**src/rtl/lock_pkg.sv**
```systemverilog
// Shared keypad-path definitions: button count, default debounce length and the
// button vector type also used by the code-entry stage.
package lock_pkg;

   localparam int unsigned N_BTNS                  = 9;
   localparam int unsigned DEBOUNCE_CYCLES_DEFAULT = 500000;

   typedef logic [N_BTNS-1:0] btn_vec_t;

endpackage

```
**src/rtl/btn_debounce.sv**
```systemverilog
// One button channel: 2-FF synchroniser followed by a counter debounce that only
// accepts a new level after it has held for DEBOUNCE_CYCLES consecutive cycles.
module btn_debounce #(
   parameter int unsigned DEBOUNCE_CYCLES = 4,
   parameter int unsigned CNT_W           = $clog2(DEBOUNCE_CYCLES)
) (
   input  logic clk,
   input  logic rst,
   input  logic raw,
   output logic stable
);

   logic             s1;
   logic             s2;
   logic [CNT_W-1:0] cnt;

   always_ff @(posedge clk) begin
      if (rst) begin
         s1     <= 1'b0;
         s2     <= 1'b0;
         cnt    <= '0;
         stable <= 1'b0;
      end else begin
         s1 <= raw;
         s2 <= s1;
         // Any return to the accepted level restarts the count.
         if (s2 == stable) begin
            cnt <= '0;
         end else if (cnt == CNT_W'(DEBOUNCE_CYCLES - 1)) begin
            stable <= s2;
            cnt    <= '0;
         end else begin
            cnt <= cnt + CNT_W'(1);
         end
      end
   end

endmodule

```
**src/rtl/btn_conditioner.sv**
```systemverilog
// Keypad front end: per-button sync/debounce, press-edge detect and a single-winner
// arbiter so each physical press yields exactly one registered one-cycle pulse.
module btn_conditioner
   import lock_pkg::*;
#(
   parameter int unsigned N_BTNS          = lock_pkg::N_BTNS,
   parameter int unsigned DEBOUNCE_CYCLES = DEBOUNCE_CYCLES_DEFAULT,
   parameter int unsigned CNT_W           = $clog2(DEBOUNCE_CYCLES)
) (
   input  logic              clk,
   input  logic              rst,
   input  logic [N_BTNS-1:0] btns_raw,
   output logic [N_BTNS-1:0] btn_pulse,
   output logic [N_BTNS-1:0] btn_held,
   output logic              any_pulse
);

   logic [N_BTNS-1:0] stable;
   logic [N_BTNS-1:0] stable_d;
   logic [N_BTNS-1:0] rise;
   logic [N_BTNS-1:0] others;
   logic [N_BTNS-1:0] next_pulse;

   for (genvar g = 0; g < N_BTNS; g++) begin : g_chan
      btn_debounce #(
         .DEBOUNCE_CYCLES (DEBOUNCE_CYCLES),
         .CNT_W           (CNT_W)
      ) u_debounce (
         .clk    (clk),
         .rst    (rst),
         .raw    (btns_raw[g]),
         .stable (stable[g])
      );
   end

   assign btn_held = stable;

   // A press is only a candidate when no other button is already held;
   // among simultaneous candidates the lowest index wins, the rest are dropped.
   always_comb begin
      rise       = stable & ~stable_d;
      others     = '0;
      next_pulse = '0;
      for (int unsigned i = 0; i < N_BTNS; i++) begin
         others    = stable_d;
         others[i] = 1'b0;
         if (rise[i] && (others == '0) && (next_pulse == '0)) begin
            next_pulse[i] = 1'b1;
         end
      end
   end

   always_ff @(posedge clk) begin
      if (rst) begin
         stable_d  <= '0;
         btn_pulse <= '0;
         any_pulse <= 1'b0;
      end else begin
         stable_d  <= stable;
         btn_pulse <= next_pulse;
         any_pulse <= |next_pulse;
      end
   end

endmodule

```
**config.mk**
```make
export PLATFORM = asap7
export DESIGN_NAME = btn_conditioner
export DESIGN_NICKNAME = d
export VERILOG_FILES = /design/src/rtl/lock_pkg.sv /design/src/rtl/btn_debounce.sv /design/src/rtl/btn_conditioner.sv
export SDC_FILE = /design/constraint.sdc
export NUM_CORES = 1
export LEC_CHECK = 0
export BUFFER_PORTS_ARGS = -buffer_cell BUFx2_ASAP7_75t_R
export CAP_MARGIN = 20
export CORE_MARGIN = 2
export CORE_UTILIZATION = 40
export CORNER = TC
export DETAILED_ROUTE_END_ITERATION = 12
export PLACE_DENSITY = 0.6
export SLEW_MARGIN = 20
export SYNTH_ARGS = -nofsm -noshare
export SYNTH_HDL_FRONTEND = slang
export SYNTH_HIERARCHICAL = 1
export SYNTH_MINIMUM_KEEP_SIZE = 0
export SYNTH_SLANG_ARGS = --single-unit
```
**constraint.sdc**
```tcl
# times in ps, capacitances in fF
create_clock -name clk -period 270 [get_ports clk]
set_clock_uncertainty 15 [all_clocks]
set_input_delay 0 -clock clk [delete_from_list [all_inputs] [get_ports clk]]
set_output_delay 0 -clock clk [all_outputs]
set_load 5 [all_outputs]
```
==> results_dict.tcl, run 1 <==
set metrics [dict create \
    p_clk_share_pct 42.9 \
    period_minus_slack_ps 284 \
    top_usage_layer "M2" \
    pwr-share-comb_pct 3.0 \
    diodes 0 \
    place.gp.congestion 0.535 \
    grt_use_total_pct 5.34 \
    worstPathMaxFanout 4 \
    setup_violations 72 \
    ir_drop_v 0.00334 \
    power_frac_seq_pct 54.2 \
    power_switching_uw 364 \
    synth_area_um2 140 \
    cp_cell_sequence "OR5x1, OR5x1, BUFx3, OA31x2, BUFx3, AND2x4" \
    vias 9245 \
    leakagePower_uw 0.192 \
    p_int_uw 1410 \
    crit_arrival_ps 363 \
    fin_crit_sh_pct 105 \
    m2_length_um 1040 \
    final_cell_count_no_fill 1399 \
    port_buffers 29 \
    via_per_inst 6.61 \
    grt_first_pass_wirelength_um 3840 \
    clockRootBuffer "BUFx4" \
    layout.nets 1258 \
    utilization_pct 51.1 \
    crit_buf_inv 2 \
    crit_family "simple AND/OR/NAND/NOR gates" \
    maxSlewHeadroom_pct 79.9 \
    grtUsagem3_pct 10.4 \
    layout_setup_ws_ps -13.7 \
    cts_inserted_buffers 27 \
    clk_latency_ps 100 \
    synth_seq_cells 217 \
    drive_gt1_share_pct 50.3 \
    io_pins 30 \
    clockBufferDepth 3 \
    start_util_pct 40.9 \
    grt_use_m4_pct 1.30 \
    grt_max_degree 17 \
    path_class "reg2reg" \
    grtUsagem2_pct 13.2 \
    power_switching_share_pct 20.5 \
    dr.pass1.iters 3 \
    rows 68 \
    synth_cell_type_count 30 \
    final_cell_area_um2 174 \
    die_area_um2 514 \
    rsz0062_at_grt "yes" \
    finalPower_uw 1780 \
    avgSynthCellArea_um2 0.146 \
    status "finished, violations left" \
    dp_cells 1261 \
    cap_violations 0 \
    layout_commonest_cell "DFFHQNx1" \
    max_stage_delay_ps 61 \
    critPathSlowestCell "OR5x1" \
    timing.hold.ws_ps 5.62 \
    route.m3.wl_um 1080 \
    maxSlewViolCount 0 \
    clock_sinks 217 \
    die_y_um 22.7 \
    worst_ep_required_time_ps 350 \
    drc 0 \
    crit_path_start_kind "register" \
    worst_slew_pin_slew_ps 64.5 \
    synth.yosys.seq_area_share_pct 45.3 \
    hold_viol 0 \
    die_x_um 22.7 \
    cts.reportedPaths.clkPinSlew_ps 16 \
    synth_warnings 41 \
    globalRoute.totalOverflow 0 \
    layout.cells.most_common_list "DFFHQNx1, BUFx3, BUFx2" \
    max_freq_ghz 3.53 \
    cts_tree "built" \
    postPlaceCellArea_um2 159 \
    grt_pass1_vias 8683 \
    min_path_type "in2reg" \
    syn_nets 965 \
    hpwlAfterDp_um 1600 \
    p_per_area_nw_per_um2 10200 \
    h-tree-depth 1 \
    core_area_um2 341 \
    wl_m4_um 127 \
    netlist_instances 954 \
    wl_per_cell_um 1.65 \
    first_iter_violations 181 \
    violations "setup timing" \
    syn2layout_area_growth_pct 24.8 \
    drt.antenna.violating_nets 0 \
    finalWirelength_um 2300 \
    cp-end-kind "register" \
]
-- Yosys cell counts, drive strengths merged --
cell | number | area (um2)
OA221 | 1 | 0.233
OA21 | 1 | 0.102
XNOR2 | 9 | 1.44
OR4 | 34 | 3.48
NOR3 | 11 | 1.76
INV | 79 | 3.47
OA211 | 59 | 6.88
AND2 | 72 | 8.63
OAI21 | 86 | 10.0
AND4 | 5 | 0.554
AND3 | 81 | 7.67
OA31 | 9 | 1.97
NOR2 | 10 | 0.875
OR5 | 43 | 5.03
XOR2 | 35 | 5.61
DFFHQN | 217 | 63.3
NAND3 | 1 | 0.160
OR3 | 55 | 4.81
AND5 | 2 | 0.583
NAND2 | 56 | 4.90
BUF | 37 | 3.66
OR2 | 51 | 4.46
-- worst min-delay path, cell delays in order --
cell and delay (ps):
BUFx2 15, BUFx2 17, BUFx2 17, BUFx2 17, BUFx2 17, BUFx2 17
AND2x2 17, BUFx2 17
-- power by group through the flow --
| stage | sequential [uW] | clock [uW] | combinational, uW |
|---|---|---|---|
| final | 962 | 761 | 52.9 |
| after global routing | 960 | 807 | 55.7 |
| after CTS | 962 | 774 | 52.1 |
| after detailed placement | 992 | 0 | 35.1 |
| after global placement | 992 | 0 | 35.2 |
| after floorplan | 993 | 0 | 22.4 |
-- registers in the layout (all words and copies together) (netlist names) --
name,flops
g_chan.u_debounce/cnt,171
btn_pulse,9
g_chan.u_debounce/s1,9
g_chan.u_debounce/s2,9
g_chan.u_debounce/stable,9
stable_d,9
any_pulse,1
-- stage by stage --
step,setup TNS (ps),worst slack [ps]
finish,-461,-13.7
global route,-1010,-21.3
CTS,-478,-13.4
detailed placement,-513,-16.7
global placement,-369,-14.3
floorplan,-2465,-21.3
-- cell type report --
class	instances	area [um2]
clock inverter	2	0.423
multi-input combinational	627	70.6
fill	1629	167
timing repair buffer	295	26.3
sequential	217	63.3
inverter	79	3.47
tap	136	3.97
clock buffer	43	6.20
-- metal layers --
layer	vias up	share of wire, %
M4	49	5.5
M5	0	2.3
M1	3951	-
M2	5003	45
M6	0	0
M7	-	0
M3	242	47
-- final timing paths --
| path | start | endpoint | slack [ps] | depth (start not counted) |
|---|---|---|---|---|
| max | g_chan[7].u_debounce/cnt[3] | g_chan[7].u_debounce/cnt[11] | -14 | 6 |
| min | btns_raw[2] | g_chan[2].u_debounce/s1 | 6 | 8 |
| max reg2reg | g_chan[7].u_debounce/cnt[3] | g_chan[7].u_debounce/cnt[11] | -14 | 6 |
| min reg2reg | g_chan[4].u_debounce/s1 | g_chan[4].u_debounce/s2 | 29 | 1 |
-- logic make-up after synthesis --
group / count (synthesis) / synth area share (%)
flops: 217 / 45.3
xor+xnor: 44 / 5.05
compound gates: 156 / 13.8
simple gates: 421 / 30.7
buf+inv: 116 / 5.11
-- timing repair --
action / in CTS / in global routing
setup buffers: 15 / 6
gates cloned: 6 / 5
endpoints found under the setup margin: 122 / 131
hold endpoints to repair: 52 / 1
pin swaps: 30 / 40
hold buffers: 60 / 1
gates resized for setup: 11 / 14
Power figures use the tool's default switching activity.
==> inputs of run 2 (changes only) <==
CORE_MARGIN = 1   (was 2)
PLACE_DENSITY = 0.58   (was 0.6)
clock period = 351 ps   (was 270 ps; I/O delays follow)
==> run 2 against run 1 <==
Worst setup slack improved by 34 ps. Hold slack better by 3.0 ps. Utilization down 5.4 points. Flip-flop and latch count did not move. Combinational power decreased by 36%. Cell count is 13% lower. The flow now finishes without violations. Highest routed layer unchanged. Critical endpoint is now g_chan[5].u_debounce/cnt[11]. Routed wire length down 11%. Critical path depth fell by 1. Sequential share of layout area rose by 4.2 points. Sequential power is 23% lower. Non-clock buffer count shrank 180. Design area decreased by 10%.
==> results_dict.tcl, run 2 (synthesis gave the netlist of run 1 again) <==
set metrics [dict create \
    maxSlewViolCount 0 \
    layout.cells.most_common_list "DFFHQNx1, BUFx2, OAI21x1" \
    drive_gt1_share_pct 41.5 \
    crit_arrival_ps 397 \
    final_cell_count_no_fill 1217 \
    cts_setup_buffers 0 \
    worst_slew_pin_slew_ps 135 \
    die_x_um 20.7 \
    setup_violations 0 \
    hold_viol 0 \
    die_y_um 20.7 \
    syn2layout_area_growth_pct 11.9 \
    globalRoute.totalOverflow 0 \
    io_pins 30 \
    p_per_area_nw_per_um2 9150 \
    crit_path_start_kind "register" \
    hpwlAfterDp_um 1350 \
    port_buffers 29 \
    finalWirelength_um 2060 \
    die_area_um2 428 \
    core_area_um2 342 \
    multi_input_area_um2 69.2 \
    clk_latency_ps 98 \
    clockRootBuffer "BUFx4" \
    vias 8327 \
    h-tree-depth 1 \
    status "completed" \
    cts.reportedPaths.clkPinSlew_ps 15 \
    diodes 0 \
    grt_first_pass_wirelength_um 3480 \
    rows 68 \
    wl_per_cell_um 1.69 \
    clock_sinks 217 \
    min_path_type "in2reg" \
    setup_tns_ps 0 \
    drc 0 \
    utilization_pct 45.7 \
    fin_crit_sh_pct 94.2 \
    worst_ep_required_time_ps 418 \
    layout.nets 1072 \
    n_fill_cell 1674 \
    largest_register_ffs 171 \
    leakagePower_uw 0.150 \
    grt_use_total_pct 5.84 \
    cap_violations 0 \
    drt.antenna.violating_nets 0 \
    cp-end-kind "register" \
    cts_tree "built" \
    grt_max_degree 19 \
    seqCellArea_um2 63.3 \
    rsz0062_at_grt "no" \
    layout_commonest_cell "DFFHQNx1" \
    place.gp.congestion 0.521 \
    period_minus_slack_ps 331 \
    via_per_inst 6.84 \
    path_class "reg2reg" \
    dp_cells 1109 \
    clockBufferDepth 3 \
    ir_drop_v 0.00263 \
    cts_inserted_buffers 27 \
    worstPathMaxFanout 16 \
    maxSlewHeadroom_pct 57.7 \
    dr.pass1.iters 3 \
    top_register "g_chan.u_debounce/cnt" \
    grt_pass1_vias 7730 \
    first_iter_violations 221 \
    start_util_pct 40.8 \
    max_freq_ghz 3.03 \
]
-- run 2: cell count changes in the layout (fill, tap and decap cells not counted), moves of 4 or more --
cell	previous run	this run
OR3x1	51	55
BUFx6f	31	0
OR3x2	4	0
BUFx2	97	92
BUFx3	172	27
OA31x2	15	9
BUFx10	1	7
-- run 2: final timing paths --
path,start,to,slack [ps],depth (start not counted)
worst max register to register,g_chan[5].u_debounce/cnt[1],g_chan[5].u_debounce/cnt[11],20,5
worst min-delay path,btns_raw[3],g_chan[3].u_debounce/s1,9,8
worst max-delay path,g_chan[5].u_debounce/cnt[1],g_chan[5].u_debounce/cnt[11],20,5
worst min register to register,g_chan[1].u_debounce/s1,g_chan[1].u_debounce/s2,28,1
-- run 2: repair_timing --
action                                  CTS  global route
hold buffers                             59             0
endpoints found under the hold margin    47             0
gates resized for setup                   0             0
endpoints found under the setup margin    0             0
-- run 2: worst max-delay path, cell delays in order, from the launching register on --
cell and delay (ps):
DFFHQNx1 64, OR5x1 59, BUFx3 29, OR3x1 74
XOR2x2 55, AND2x4 18
-- run 2: final cells by class --
cell class	count	area share [%]
multi-input combinational	621	44.3
sequential	217	40.5
clock buffer	49	4.81
inverter	79	2.22
timing repair buffer	115	5.62
tap	136	2.54
-- run 2: where the power goes --
| part | total [uW] | switching, uW | internal (uW) |
|---|---|---|---|
| Sequential | 740 | 2.06 | 738 |
| Combinational | 34.0 | 15.2 | 18.7 |
| Clock | 655 | 259 | 396 |
-- run 2: routing by layer --
| metal | routed length, um | vias to the layer above | GRT usage (%) |
|---|---|---|---|
| M1 | - | 3565 | - |
| M2 | 971 | 4503 | 15.1 |
| M3 | 926 | 214 | 10.9 |
| M4 | 113 | 45 | 1.45 |
| M5 | 49 | 0 | 1.15 |
| M6 | 0 | 0 | 0 |
| M7 | 0 | - | 0 |
-- run 2: through the flow --
stage | hold WS [ps] | setup WS (ps) | total power, uW | instance area [um2]
final | 8.62 | 20.5 | 1430 | 156
after global routing | 2.33 | 8.44 | 1470 | 156
after CTS | 3.39 | 17.8 | 1440 | 156
after detailed placement | 7.75 | 21.9 | 787 | 144
after global placement | 8.07 | 23.2 | 787 | 144
after floorplan | -19.5 | 50.2 | 781 | 140
